<file path="config.mk">
export PLATFORM = ihp-sg13g2
export DESIGN_NAME = dmem_arbiter
export DESIGN_NICKNAME = d
export VERILOG_FILES = /design/src/rtl/dmem_arbiter.sv
export SDC_FILE = /design/constraint.sdc
export NUM_CORES = 1
export LEC_CHECK = 0
export ABC_CLOCK_PERIOD_IN_PS = 3200
export BUFFER_PORTS_ARGS = -buffer_cell sg13g2_buf_2
export CAP_MARGIN = 5
export CELL_PAD_IN_SITES_DETAIL_PLACEMENT = 1
export CELL_PAD_IN_SITES_GLOBAL_PLACEMENT = 1
export CORE_MARGIN = 17
export CORE_UTILIZATION = 25
export CTS_CLUSTER_DIAMETER = 80
export DETAILED_ROUTE_END_ITERATION = 7
export PLACE_DENSITY_LB_ADDON = 0.12
export SETUP_SLACK_MARGIN = 0.05
export SLEW_MARGIN = 20
export SYNTH_ARGS = -nofsm -noshare
export SYNTH_HDL_FRONTEND = slang
export SYNTH_SLANG_ARGS = --single-unit
</file>
<file path="constraint.sdc">
create_clock -name clk -period 3.2 [get_ports clk]
set_clock_uncertainty 0.05 [all_clocks]
set_input_delay 0.32 -clock clk [delete_from_list [all_inputs] [get_ports clk]]
set_output_delay 0.32 -clock clk [all_outputs]
set_load 0.01 [all_outputs]
</file>
<file path="src/rtl/dmem_arbiter.sv">
// Two-master arbiter for the data-memory port: fixed priority to requester 0 with
// starvation protection for requester 1, plus an ID FIFO that routes in-order responses.
module dmem_arbiter #(
    parameter int ADDR_W          = 32,
    parameter int DATA_W          = 32,
    parameter int MASK_W          = 4,
    parameter int MAX_OUTSTANDING = 4,
    parameter int STARVE_LIMIT    = 8
) (
    input  logic                               clk,
    input  logic                               rst_n,

    input  logic                               m0_req,
    input  logic                               m0_we,
    input  logic [ADDR_W-1:0]                  m0_a,
    input  logic [DATA_W-1:0]                  m0_wd,
    input  logic [MASK_W-1:0]                  m0_wmask,
    output logic                               m0_gnt,
    output logic                               m0_rvalid,
    output logic [DATA_W-1:0]                  m0_rd,

    input  logic                               m1_req,
    input  logic                               m1_we,
    input  logic [ADDR_W-1:0]                  m1_a,
    input  logic [DATA_W-1:0]                  m1_wd,
    input  logic [MASK_W-1:0]                  m1_wmask,
    output logic                               m1_gnt,
    output logic                               m1_rvalid,
    output logic [DATA_W-1:0]                  m1_rd,

    output logic                               mem_req,
    output logic                               mem_we,
    output logic [ADDR_W-1:0]                  mem_a,
    output logic [DATA_W-1:0]                  mem_wd,
    output logic [MASK_W-1:0]                  mem_wmask,
    input  logic                               mem_gnt,
    input  logic                               mem_rvalid,
    input  logic [DATA_W-1:0]                  mem_rd,

    output logic [$clog2(MAX_OUTSTANDING):0]   outstanding,
    output logic                               proto_err
);

    localparam int PTR_W = $clog2(MAX_OUTSTANDING);
    localparam int CNT_W = PTR_W + 1;
    localparam int STV_W = $clog2(STARVE_LIMIT + 1);

    logic [MAX_OUTSTANDING-1:0] id_fifo;
    logic [PTR_W-1:0]           wr_ptr;
    logic [PTR_W-1:0]           rd_ptr;
    logic [STV_W-1:0]           starve_cnt;
    logic                       starved;
    logic                       sel;
    logic                       has_room;
    logic                       push;
    logic                       pop;
    logic                       pop_id;

    assign starved  = (starve_cnt == STV_W'(STARVE_LIMIT));
    assign sel      = m1_req && (!m0_req || starved);
    // Room is judged from the registered count; a pop in the same cycle does not free a slot.
    assign has_room = (outstanding < CNT_W'(MAX_OUTSTANDING));

    always_comb begin
        mem_req   = rst_n && (m0_req || m1_req) && has_room;
        mem_we    = 1'b0;
        mem_a     = '0;
        mem_wd    = '0;
        mem_wmask = '0;
        if (mem_req) begin
            if (sel) begin
                mem_we    = m1_we;
                mem_a     = m1_a;
                mem_wd    = m1_wd;
                mem_wmask = m1_wmask;
            end else begin
                mem_we    = m0_we;
                mem_a     = m0_a;
                mem_wd    = m0_wd;
                mem_wmask = m0_wmask;
            end
        end
    end

    assign m0_gnt    = mem_req && mem_gnt && !sel;
    assign m1_gnt    = mem_req && mem_gnt && sel;
    assign push      = m0_gnt || m1_gnt;
    assign pop       = mem_rvalid && (outstanding != '0);
    assign pop_id    = id_fifo[rd_ptr];
    assign m0_rvalid = pop && !pop_id;
    assign m1_rvalid = pop && pop_id;
    assign m0_rd     = m0_rvalid ? mem_rd : '0;
    assign m1_rd     = m1_rvalid ? mem_rd : '0;

    always_ff @(posedge clk or negedge rst_n) begin
        if (!rst_n) begin
            id_fifo     <= '0;
            wr_ptr      <= '0;
            rd_ptr      <= '0;
            outstanding <= '0;
            starve_cnt  <= '0;
            proto_err   <= 1'b0;
        end else begin
            if (push) begin
                id_fifo[wr_ptr] <= m1_gnt;
                wr_ptr          <= wr_ptr + 1'b1;
            end
            if (pop) begin
                rd_ptr <= rd_ptr + 1'b1;
            end
            case ({push, pop})
                2'b10:   outstanding <= outstanding + 1'b1;
                2'b01:   outstanding <= outstanding - 1'b1;
                default: outstanding <= outstanding;
            endcase
            if (mem_rvalid && (outstanding == '0)) begin
                proto_err <= 1'b1;
            end
            if (m1_req && !m1_gnt) begin
                if (!starved) begin
                    starve_cnt <= starve_cnt + 1'b1;
                end
            end else begin
                starve_cnt <= '0;
            end
        end
    end

endmodule

</file>
### Word level (Yosys, flattened, before mapping)

Cells that the tools add are included.

* register bits after elaboration: 16
* bits of input ports: 176
* output and inout port bits: 142

* add/sub/neg operators: 5
* $lt $le $gt $ge: 4
* eq/ne operators: 4
* mux-type cells: 18
* reduce and logical (&&, ||, !) cells: 22

Operators by type and width (count)
* $mux W32: 6
* $mux W4: 4
* $logic_and A1 B1 Y1: 12
* $lt A2 B3 Y1 const B: 2
* $pmux W3 S2: 1
* $add A2 B1 Y2 const B: 2
* $add A4 B1 Y4 const B: 1
* $bwmux W4: 1
* $eq A4 B4 Y1 const B: 1
* $logic_not A1 Y1: 4
* $mux W1: 4
* $add A3 B1 Y3 const B: 1
* $logic_not A3 Y1: 1
* $logic_or A1 B1 Y1: 3
* $lt A3 B3 Y1 const B: 1
* $reduce_bool A3 Y1: 1
* $sub A3 B1 Y3 const B: 1
* $bmux W1 S2: 1
* $demux W1 S2: 1
* $eq A2 B1 Y1 const B: 1
* $eq A2 B2 Y1 const B: 1
* $ge A2 B1 Y1 const B: 1
* $ne A2 B2 Y1 const B: 1
* $reduce_bool A2 Y1: 1

### Logic depth before layout (Yosys ltp)

Gate-level depths: netlist of run 1.

* depth after elaboration: 8
* gate-level depth with buffers: 8

### Worst setup path after synthesis of run 1

OpenSTA, ideal clock, no wires.

* path kind: in2out
* start point: in m1_req
* end point: out mem_a[10]
* arrival time: 997 ps
* required time: 2830 ps
* path slack: 1833 ps
* stages: 8
* buffers on the path: 4
* path through: buf_4 inv_1 or3_1 buf_2 buf_8 buf_2 nand3_1 a21oi_1

* word-level cells in the longest chain between the ends: 4

Ends and longest elaborated chain
* start: declaration: line 22 `input logic m1_req,`
* $logic_or A1 B1 Y1: line 65 `mem_req = rst_n && (m0_req || m1_req) && has_room;`
* $logic_and A1 B1 Y1 (2 in a row): line 65
* $mux W32 *: line 70 `if (mem_req) begin`
* end: declaration: line 33 `output logic [ADDR_W-1:0] mem_a,`

Mark *: on every way between the ends. The rest lies on a longest branch, timed or not.

### Worst setup path after layout of run 1

* start point: reg starve_cnt[0]
* end point: out mem_wmask[2]

* word-level cells in the longest chain between the ends: 5

Ends and longest elaborated chain
* start: declaration: line 51 `logic [STV_W-1:0] starve_cnt;`
* start signal: assignment: line 121 `starve_cnt <= starve_cnt + 1'b1;`
* $eq A4 B4 Y1: line 59 `assign starved = (starve_cnt == STV_W'(STARVE_LIMIT));`
* $logic_or A1 B1 Y1: line 60 `assign sel = m1_req && (!m0_req || starved);`
* $logic_and A1 B1 Y1: line 60
* $mux W4: line 71 `if (sel) begin`
* $mux W4: line 70
* end: declaration: line 35 `output logic [MASK_W-1:0] mem_wmask,`

Every way passes these cells.

==> results of run 1 <==
-- cell type report --
| type | count | area share [%] |
|---|---|---|
| inverter | 5 | 0.364 |
| clock buffer | 5 | 0.969 |
| multi-input combinational | 366 | 43.4 |
| sequential | 16 | 10.5 |
| timing repair buffer | 383 | 44.8 |
-- per-layer routing --
layer | vias to the layer above | share of wire (%)
Metal2 | 1992 | 51
Metal4 | 0 | 2.4
Metal5 | - | 0
Metal3 | 83 | 47
Metal1 | 2193 | -
-- how the worst min path moves through the flow --
stage | depth (start not counted) | endpoint | slack, ps
after floorplan | 1 | rd_ptr[0] | 230
after global placement | 1 | proto_err | 220
after detailed placement | 1 | proto_err | 240
after CTS | 1 | proto_err | 250
after global routing | 1 | proto_err | 250
final | 1 | proto_err | 250
-- state kept, by name, summed over array words and instances, names as in the netlist --
signal,flops
id_fifo,4
starve_cnt,4
outstanding,3
rd_ptr,2
wr_ptr,2
proto_err,1
-- cells in the mapped netlist (3+ instances only) --
master    number
and2_1         4
nor2_1        73
mux2_1         6
nand3_1      142
buf_1         33
nand2b_1       5
xnor2_1        4
buf_2         17
inv_1          5
nand2_1       37
a21o_1         4
nor2b_1        3
dfrbpq_1      16
o21ai_1        5
a21oi_1       72
-- power breakdown --
part / switching [W] / internal (W)
combinational: 0.000469 / 0.000331
sequential: 0.0000356 / 0.000357
clock: 0.0000476 / 0.0000572
-- metrics by stage --
stage / utilization [%] / cell area [um^2] / setup slack, ps / hold slack (ps)
after floorplan: - / 4530 / 1830 / 227
after global placement: 41.8 / 7410 / 1220 / 224
after detailed placement: 41.8 / 7410 / 1130 / 236
after CTS: 42.3 / 7490 / 997 / 246
after global routing: 42.3 / 7490 / 782 / 251
final: 42.3 / 7490 / 1010 / 245
-- logic make-up after synthesis --
logic type | Yosys count | synth area share (%)
compound gates | 81 | 16.5
xor+xnor | 6 | 1.92
buf+inv | 59 | 11.0
flops | 16 | 17.3
mux | 6 | 2.40
simple gates | 273 | 50.8
-- critical path, stage by stage (launching register included) --
cell      delay (ps)
dfrbpq_1         220
or2_1            140
o21ai_1          150
buf_1            190
buf_1            190
buf_1            200
buf_1            200
nand3_1          120
a21oi_1          110
buf_2            100
==> impl_results.html, run 1 <==
<table>
<tr><th>Metric</th><th>Value</th></tr>
<tr><th colspan="2">Global route</th></tr>
<tr><td>Total gr overflow</td><td>0</td></tr>
<tr><td>Global routing Metal3 resource utilization</td><td>16.9%</td></tr>
<tr><td>Largest net degree at the start of global routing</td><td>9</td></tr>
<tr><td>Wire length of the first global-routing pass</td><td>33700 um</td></tr>
<tr><td>Total routing usage reported by global routing</td><td>10.4%</td></tr>
<tr><td>Most used routing layer</td><td>Metal2</td></tr>
<tr><td>Antenna violations before repair</td><td>0</td></tr>
<tr><td>Global routing usage on Metal2</td><td>25.7%</td></tr>
<tr><td>Metal4 track demand over resource</td><td>0.128%</td></tr>
<tr><td>Via count of the first global-routing pass</td><td>4492</td></tr>
<tr><th colspan="2">CTS</th></tr>
<tr><td>Clock sink count</td><td>16</td></tr>
<tr><td>Buffers inserted during post-CTS setup optimization</td><td>0</td></tr>
<tr><td>Maximum level of the CTS H-tree</td><td>2</td></tr>
<tr><td>Maximum root-to-sink buffer count</td><td>2</td></tr>
<tr><td>Post-CTS Hold Buffers</td><td>0</td></tr>
<tr><td>TritonCTS clock tree</td><td>done</td></tr>
<tr><td>Root buffer selected by CTS</td><td>buf_4</td></tr>
<tr><td>Clock network latency to the later pin of the worst-skew pair</td><td>190 ps</td></tr>
<tr><td>Total clock buffers created by CTS</td><td>5</td></tr>
<tr><td>Clock-pin slew reported for the worst setup and hold paths after clock tree synthesis</td><td>40 ps</td></tr>
<tr><td>Post-cts gate resize count</td><td>0</td></tr>
<tr><th colspan="2">Layout</th></tr>
<tr><td>Final-stage net count</td><td>953</td></tr>
<tr><td>Most used cells in the layout excluding fill and tap cells</td><td>buf_2, nand3_1, nor2_1</td></tr>
<tr><td>Area used by sequential logic in the layout</td><td>784 um^2</td></tr>
<tr><td>Number of filler instances in the final layout</td><td>1499</td></tr>
<tr><td>Most common cell after layout, fill and taps aside</td><td>buf_2</td></tr>
<tr><td>Antenna diode count</td><td>0</td></tr>
<tr><td>Share of layout cells above drive strength 1</td><td>41.8%</td></tr>
<tr><td>Multi-input combinational cell area</td><td>0.00325 mm^2</td></tr>
<tr><td>Area growth, synth to finish</td><td>65.3%</td></tr>
<tr><td>Post-layout instance count excluding filler cells</td><td>775</td></tr>
<tr><th colspan="2">Synthesis</th></tr>
<tr><td>Count of unique library cells instantiated by Yosys</td><td>25</td></tr>
<tr><td>Area share of the largest cell type after synthesis</td><td>28.4%</td></tr>
<tr><td>Largest area contributor in the synthesized netlist</td><td>nand3_1</td></tr>
<tr><td>Sequential-to-total area share from yosys stat</td><td>17.3%</td></tr>
<tr><td>Main flop type after synthesis</td><td>dfrbpq_1</td></tr>
<tr><td>Number of warnings printed during yosys synthesis</td><td>1</td></tr>
<tr><td>Number of cells produced by synthesis</td><td>441</td></tr>
<tr><td>Post-Synthesis Mean Instance Area</td><td>10.3 um^2</td></tr>
<tr><td>Flop and latch count out of synthesis</td><td>16</td></tr>
<tr><td>Synth Cell Area</td><td>0.00453 mm^2</td></tr>
<tr><td>Top cells by area, synth</td><td>nand3_1, dfrbpq_1, a21oi_1</td></tr>
<tr><td>Mapped Nets</td><td>617</td></tr>
<tr><th colspan="2">Detailed routing</th></tr>
<tr><td>Routed wl Metal4</td><td>551 um</td></tr>
<tr><td>Initial DRC Count</td><td>234</td></tr>
<tr><td>Number of vias per cell</td><td>5.51</td></tr>
<tr><td>Number of detailed-routing iterations run before antenna repair</td><td>4</td></tr>
<tr><td>Routed Wire Length</td><td>23000 um</td></tr>
<tr><td>Number of nets still failing antenna checks after routing</td><td>0</td></tr>
<tr><td>Metal3 wire length</td><td>10700 um</td></tr>
<tr><td>Total via count in the routed design</td><td>4268</td></tr>
<tr><td>WL per Instance</td><td>29.7 um</td></tr>
<tr><td># DRC</td><td>0</td></tr>
<tr><td>Sum of routed wire segments on Metal2</td><td>11700 um</td></tr>
<tr><th colspan="2">Critical path</th></tr>
<tr><td>Endpoint required time on the critical path</td><td>2830 ps</td></tr>
<tr><td>Critical setup path kind</td><td>reg -&gt; out</td></tr>
<tr><td>Flop-to-flop setup slack</td><td>1810 ps</td></tr>
<tr><td>Sort of element at the end of the critical path</td><td>output pin</td></tr>
<tr><td>Highest net fanout along the worst path</td><td>8</td></tr>
<tr><td>Destination of the critical timing path</td><td>mem_wmask[2]</td></tr>
<tr><td>Data arrival time at the worst-slack endpoint</td><td>1820 ps</td></tr>
<tr><td>Endpoint of the worst-slack reg-to-reg timing path</td><td>id_fifo[1]</td></tr>
<tr><td>Beginning of the worst register-to-register path</td><td>outstanding[2]</td></tr>
<tr><td>Critical path launch point</td><td>starve_cnt[0]</td></tr>
<tr><td>Worst Reg-to-Reg Cells</td><td>5</td></tr>
<tr><td>Nature of the critical path startpoint</td><td>flop</td></tr>
<tr><th colspan="2">Min path</th></tr>
<tr><td>Type of the most critical hold path</td><td>reg -&gt; reg</td></tr>
<tr><td>Min-Delay Startpoint</td><td>proto_err</td></tr>
<tr><th colspan="2">STA</th></tr>
<tr><td>Setup-failing EPs final</td><td>0</td></tr>
<tr><td>Period Utilization, post-route</td><td>68.4%</td></tr>
<tr><td>RSZ-0062 raised after global routing</td><td>no</td></tr>
<tr><td>Slew at the pin with the worst max-slew slack</td><td>355 ps</td></tr>
<tr><td>Worst slew margin</td><td>85.8%</td></tr>
<tr><td>Max-slew violations</td><td>0</td></tr>
<tr><td>Fmax</td><td>457 MHz</td></tr>
<tr><td>Final Hold Viols</td><td>0</td></tr>
<tr><td>Setup TNS</td><td>0 ps</td></tr>
<tr><td>Pins over their fanout limit</td><td>0</td></tr>
<tr><td>Clock period minus worst slack</td><td>2190 ps</td></tr>
<tr><th colspan="2">Power</th></tr>
<tr><td>Overall power of the completed layout</td><td>0.00130 W</td></tr>
<tr><td>Max IR drop VDD</td><td>0.00202 V</td></tr>
<tr><td>Cell Pwr Density</td><td>173 mW/mm^2</td></tr>
<tr><td>Leakage power</td><td>589 nW</td></tr>
<tr><th colspan="2">Die</th></tr>
<tr><td>Horizontal die dimension</td><td>169 um</td></tr>
<tr><td>DIE AREA</td><td>0.0284 mm^2</td></tr>
<tr><td>Total core area</td><td>0.0177 mm^2</td></tr>
<tr><td>Die Ht</td><td>169 um</td></tr>
<tr><td>Number of rows created at floorplan</td><td>35</td></tr>
<tr><td>Tap Cells</td><td>0</td></tr>
<tr><td>Initial core utilization</td><td>25.6%</td></tr>
<tr><td>IO Count</td><td>318</td></tr>
<tr><th colspan="2">Placed design</th></tr>
<tr><td>Number of placed cells counting well taps</td><td>770</td></tr>
<tr><td>Port-buffer cells</td><td>317</td></tr>
<tr><td>Total half-perimeter wirelength after legalization and detailed placement</td><td>20500 um</td></tr>
<tr><td>Gpl congestion</td><td>0.614</td></tr>
<tr><th colspan="2">Run status</th></tr>
<tr><td>Run status</td><td>finished clean</td></tr>
<tr><th colspan="2">Job</th></tr>
<tr><td>Reported max-cap violation count</td><td>0</td></tr>
</table>
Note: power is estimated with default switching activity, not from simulation.
==> inputs of run 2 (changes only) <==
--- a/config.mk
+++ b/config.mk
@@ -5,7 +5,8 @@
 export SDC_FILE = /design/constraint.sdc
 export NUM_CORES = 1
 export LEC_CHECK = 0
-export ABC_CLOCK_PERIOD_IN_PS = 3200
+export ABC_AREA = 1
+export ABC_CLOCK_PERIOD_IN_PS = 2300
 export BUFFER_PORTS_ARGS = -buffer_cell sg13g2_buf_2
 export CAP_MARGIN = 5
 export CELL_PAD_IN_SITES_DETAIL_PLACEMENT = 1
==> constraint.sdc (replaced) <==
create_clock -name clk -period 2.3 [get_ports clk]
set_clock_uncertainty 0.05 [all_clocks]
set_input_delay 0.23 -clock clk [delete_from_list [all_inputs] [get_ports clk]]
set_output_delay 0.23 -clock clk [all_outputs]
set_load 0.01 [all_outputs]
==> run 2 against run 1 <==
Core utilization shrank 2.0 points. Synthesized area is 12% higher. Final cell count up 11%. Via count shrank 1.8%. Register-to-register slack got worse by 600 ps. Clock power increased by 130%. Count of clock-buffer cells in the layout is the same. Setup slack worse by 420 ps. Sequential share of layout area down 0.66 points. Sequential power rose by 44%. Critical path depth increased by 2. Largest cell class is now multi-input combinational cells. Highest routed layer unchanged.
==> impl_results.html, run 2 <==
<table>
<tr><th>Metric</th><th>Value</th></tr>
<tr><th colspan="2">Run status</th></tr>
<tr><td>Run status</td><td>finished clean</td></tr>
<tr><th colspan="2">Critical path</th></tr>
<tr><td>Highest net fanout along the worst path</td><td>8</td></tr>
<tr><td>CP max-delay cell</td><td>buf_1</td></tr>
<tr><td>Critical setup path kind</td><td>reg -&gt; out</td></tr>
<tr><td>Beginning of the worst register-to-register path</td><td>outstanding[2]</td></tr>
<tr><td>Endpoint of the worst-slack reg-to-reg timing path</td><td>outstanding[0]</td></tr>
<tr><td>Worst Reg-to-Reg Cells</td><td>7</td></tr>
<tr><td>Sort of element at the end of the critical path</td><td>output pin</td></tr>
<tr><td>Endpoint required time on the critical path</td><td>2020 ps</td></tr>
<tr><td>Worst path cell trace</td><td>inv_2 &gt; nor2_1 &gt; nand2_2 &gt; nand2_2 &gt; buf_1 &gt; buf_1 &gt; buf_1 &gt; nand3b_1 &gt; nand2_1 &gt; nor2_1 &gt; buf_2</td></tr>
<tr><td>Flop-to-flop setup slack</td><td>1210 ps</td></tr>
<tr><td>Data arrival time at the worst-slack endpoint</td><td>1430 ps</td></tr>
<tr><td>Critical path's most frequent cell</td><td>buf_1</td></tr>
<tr><td>Destination of the critical timing path</td><td>mem_wd[6]</td></tr>
<tr><td>Nature of the critical path startpoint</td><td>flop</td></tr>
<tr><td>Critical path launch point</td><td>starve_cnt[3]</td></tr>
<tr><td>Delay of the slowest critical-path stage</td><td>210 ps</td></tr>
<tr><th colspan="2">Detailed routing</th></tr>
<tr><td>Routed wl Metal4</td><td>375 um</td></tr>
<tr><td>Routed Wire Length</td><td>22600 um</td></tr>
<tr><td>WL per Instance</td><td>26.4 um</td></tr>
<tr><td>Number of nets still failing antenna checks after routing</td><td>0</td></tr>
<tr><td>Total via count in the routed design</td><td>4191</td></tr>
<tr><td># DRC</td><td>0</td></tr>
<tr><td>Metal3 wire length</td><td>10400 um</td></tr>
<tr><td>Sum of routed wire segments on Metal2</td><td>11800 um</td></tr>
<tr><td>Number of detailed-routing iterations run before antenna repair</td><td>4</td></tr>
<tr><td>Number of vias per cell</td><td>4.89</td></tr>
<tr><td>Initial DRC Count</td><td>207</td></tr>
<tr><th colspan="2">Power</th></tr>
<tr><td>Share of total power in the clock network</td><td>11.0%</td></tr>
<tr><td>Fraction of power spent switching nets</td><td>41.2%</td></tr>
<tr><td>Leakage power</td><td>685 nW</td></tr>
<tr><td>Sequential Power Share</td><td>26.4%</td></tr>
<tr><td>Internal power</td><td>0.00126 W</td></tr>
<tr><td>Max IR drop VDD</td><td>0.00518 V</td></tr>
<tr><td>Net Sw Power</td><td>0.000885 W</td></tr>
<tr><td>Overall power of the completed layout</td><td>0.00215 W</td></tr>
<tr><td>Combinational cell fraction of total power</td><td>62.6%</td></tr>
<tr><td>Cell Pwr Density</td><td>269 mW/mm^2</td></tr>
<tr><th colspan="2">CTS</th></tr>
<tr><td>Clock sink count</td><td>16</td></tr>
<tr><td>Post-cts gate resize count</td><td>0</td></tr>
<tr><td>Post-CTS Hold Buffers</td><td>0</td></tr>
<tr><td>Maximum level of the CTS H-tree</td><td>2</td></tr>
<tr><td>Buffers inserted during post-CTS setup optimization</td><td>0</td></tr>
<tr><td>Clock-pin slew reported for the worst setup and hold paths after clock tree synthesis</td><td>20 ps</td></tr>
<tr><td>Total clock buffers created by CTS</td><td>5</td></tr>
<tr><td>Clock network latency to the later pin of the worst-skew pair</td><td>140 ps</td></tr>
<tr><td>TritonCTS clock tree</td><td>done</td></tr>
<tr><td>Maximum root-to-sink buffer count</td><td>2</td></tr>
<tr><td>Root buffer selected by CTS</td><td>buf_8</td></tr>
<tr><th colspan="2">Synthesis</th></tr>
<tr><td>Proportion of synthesized area in mux cells</td><td>0%</td></tr>
<tr><td>Synth Cell Area</td><td>0.00508 mm^2</td></tr>
<tr><td>Flop and latch count out of synthesis</td><td>16</td></tr>
<tr><td>Dominant combinational cell family by area after synthesis</td><td>simple AND/OR/NAND/NOR gates</td></tr>
<tr><td>XOR/XNOR Fraction of Synth Area</td><td>1.71%</td></tr>
<tr><td>Count of unique library cells instantiated by Yosys</td><td>24</td></tr>
<tr><td>Mapped Nets</td><td>693</td></tr>
<tr><td>Post-synthesis compound-gate area fraction</td><td>1.50%</td></tr>
<tr><td>Main flop type after synthesis</td><td>dfrbpq_1</td></tr>
<tr><td>Sequential-to-total area share from yosys stat</td><td>15.4%</td></tr>
<tr><td>Post-Synthesis Mean Instance Area</td><td>9.83 um^2</td></tr>
<tr><td>Largest area contributor in the synthesized netlist</td><td>nor2_1</td></tr>
<tr><td>Number of cells produced by synthesis</td><td>517</td></tr>
<tr><td>Top cells by area, synth</td><td>nor2_1, nand3b_1, dfrbpq_1</td></tr>
<tr><td>Synth top cells by count</td><td>nor2_1, nand2_1, nand3b_1, inv_1, dfrbpq_1</td></tr>
<tr><td>Number of warnings printed during yosys synthesis</td><td>1</td></tr>
<tr><td>Area share of the largest cell type after synthesis</td><td>31.4%</td></tr>
<tr><td>Simple-gate area share of the yosys netlist</td><td>66.2%</td></tr>
<tr><td>Most frequent cell after synthesis</td><td>nor2_1</td></tr>
<tr><th colspan="2">Die</th></tr>
<tr><td>IO Count</td><td>318</td></tr>
<tr><td>Total core area</td><td>0.0199 mm^2</td></tr>
<tr><td>Initial core utilization</td><td>25.6%</td></tr>
<tr><td>DIE AREA</td><td>0.0312 mm^2</td></tr>
<tr><td>Number of rows created at floorplan</td><td>37</td></tr>
<tr><td>Die Ht</td><td>177 um</td></tr>
<tr><td>Horizontal die dimension</td><td>177 um</td></tr>
<tr><td>Tap Cells</td><td>0</td></tr>
<tr><th colspan="2">STA</th></tr>
<tr><td>Setup TNS</td><td>0 ps</td></tr>
<tr><td>Pins over their fanout limit</td><td>0</td></tr>
<tr><td>Worst slew margin</td><td>90.6%</td></tr>
<tr><td>Final Hold Viols</td><td>0</td></tr>
<tr><td>Period Utilization, post-route</td><td>74.2%</td></tr>
<tr><td>RSZ-0062 raised after global routing</td><td>no</td></tr>
<tr><td>Setup-failing EPs final</td><td>0</td></tr>
<tr><td>Clock period minus worst slack</td><td>1710 ps</td></tr>
<tr><td>Fmax</td><td>586 MHz</td></tr>
<tr><td>Max-slew violations</td><td>0</td></tr>
<tr><td>Slew at the pin with the worst max-slew slack</td><td>237 ps</td></tr>
<tr><th colspan="2">Placed design</th></tr>
<tr><td>Total half-perimeter wirelength after legalization and detailed placement</td><td>20400 um</td></tr>
<tr><td>Gpl congestion</td><td>0.591</td></tr>
<tr><td>Port-buffer cells</td><td>317</td></tr>
<tr><td>Number of placed cells counting well taps</td><td>852</td></tr>
<tr><th colspan="2">Layout</th></tr>
<tr><td>Area growth, synth to finish</td><td>57.2%</td></tr>
<tr><td>Final-stage net count</td><td>1035</td></tr>
<tr><td>Area used by sequential logic in the layout</td><td>784 um^2</td></tr>
<tr><td>Multi-input combinational cell area</td><td>0.00353 mm^2</td></tr>
<tr><td>Biggest regs</td><td>id_fifo: 4 flops, starve_cnt: 4 flops, outstanding: 3 flops</td></tr>
<tr><td>Post-layout instance count excluding filler cells</td><td>857</td></tr>
<tr><td>Number of filler instances in the final layout</td><td>1698</td></tr>
<tr><td>Antenna diode count</td><td>0</td></tr>
<tr><td>Share of layout cells above drive strength 1</td><td>40.1%</td></tr>
<tr><td>Most common cell after layout, fill and taps aside</td><td>buf_2</td></tr>
<tr><td>Most used cells in the layout excluding fill and tap cells</td><td>buf_2, nor2_1, nand2_1</td></tr>
<tr><th colspan="2">Global route</th></tr>
<tr><td>Total gr overflow</td><td>0</td></tr>
<tr><td>Wire length of the first global-routing pass</td><td>32200 um</td></tr>
<tr><td>Total routing usage reported by global routing</td><td>9.21%</td></tr>
<tr><td>Largest net degree at the start of global routing</td><td>9</td></tr>
<tr><td>Antenna violations before repair</td><td>0</td></tr>
<tr><td>Via count of the first global-routing pass</td><td>4469</td></tr>
<tr><th colspan="2">Job</th></tr>
<tr><td>Reported max-cap violation count</td><td>0</td></tr>
<tr><th colspan="2">Min path</th></tr>
<tr><td>Type of the most critical hold path</td><td>reg -&gt; reg</td></tr>
</table>
[run 2: cell types whose count changed after synthesis, sizes merged, moves of 4 or more]
cell and delta:
a21oi -66, buf -16, inv +43, mux2 -6, nand2 +59, nand2b -5, nand3 -137, nand3b +68
nor2 +151, o21ai -4
[run 2: critical path: cells and delay by family (launching register included)]
kind | cells | cell delay (ps)
AND/OR/NAND/NOR | 6 | 430
buffers and inverters | 5 | 680
flip-flops | 1 | 180
[run 2: worst min path at each step]
stage / startpoint / end / slack [ps] / cells past startpoint
2_1_floorplan: wr_ptr[1] / wr_ptr[1] / 230 / 1
4_1_cts: proto_err / proto_err / 240 / 2
5_1_grt: mem_rvalid / proto_err / 260 / 3
3_5_place_dp: proto_err / proto_err / 230 / 2
6_report: proto_err / proto_err / 230 / 2
3_3_place_gp: proto_err / proto_err / 230 / 2
[run 2: cells by family after synthesis]
| logic type | after synthesis |
|---|---|
| AND/OR/NAND/NOR | 401 |
| AO/OA/AOI/OAI | 8 |
| flip-flops | 16 |
| XOR/XNOR | 6 |
| buffers and inverters | 86 |
[run 2: final cells by class]
class / instances / share of cell area (%)
sequential: 16 / 9.81
inverter: 48 / 3.41
timing repair buffer: 373 / 41.1
multi-input combinational: 415 / 44.2
clock buffer: 5 / 1.48
[run 2: routing by layer]
metal / vias to the layer above / share of wire [%] / track usage, %
Metal5: - / 0 / 0
Metal4: 0 / 1.7 / 0.246
Metal3: 41 / 46 / 15.1
Metal2: 1898 / 52 / 22.4
Metal1: 2252 / - / -
[run 2: per-stage QoR]
step	area, um^2	util (%)	hold WS, ps	setup WS, ps
3_3_place_gp	7860	39.5	226	729
2_1_floorplan	5080	-	230	1150
3_5_place_dp	7870	39.6	227	596
6_report	7990	40.2	232	593
4_1_cts	7990	40.2	235	543
5_1_grt	7990	40.2	256	413
[run 2: power by group through the flow]
stage	logic, W	registers [W]	clock network, W
detailed placement	0.00135	0.000571	0
global route	0.00149	0.000574	0.000251
floorplan	0.000758	0.000557	0
CTS	0.00136	0.000567	0.000240
finish	0.00135	0.000567	0.000237
global placement	0.00132	0.000568	0
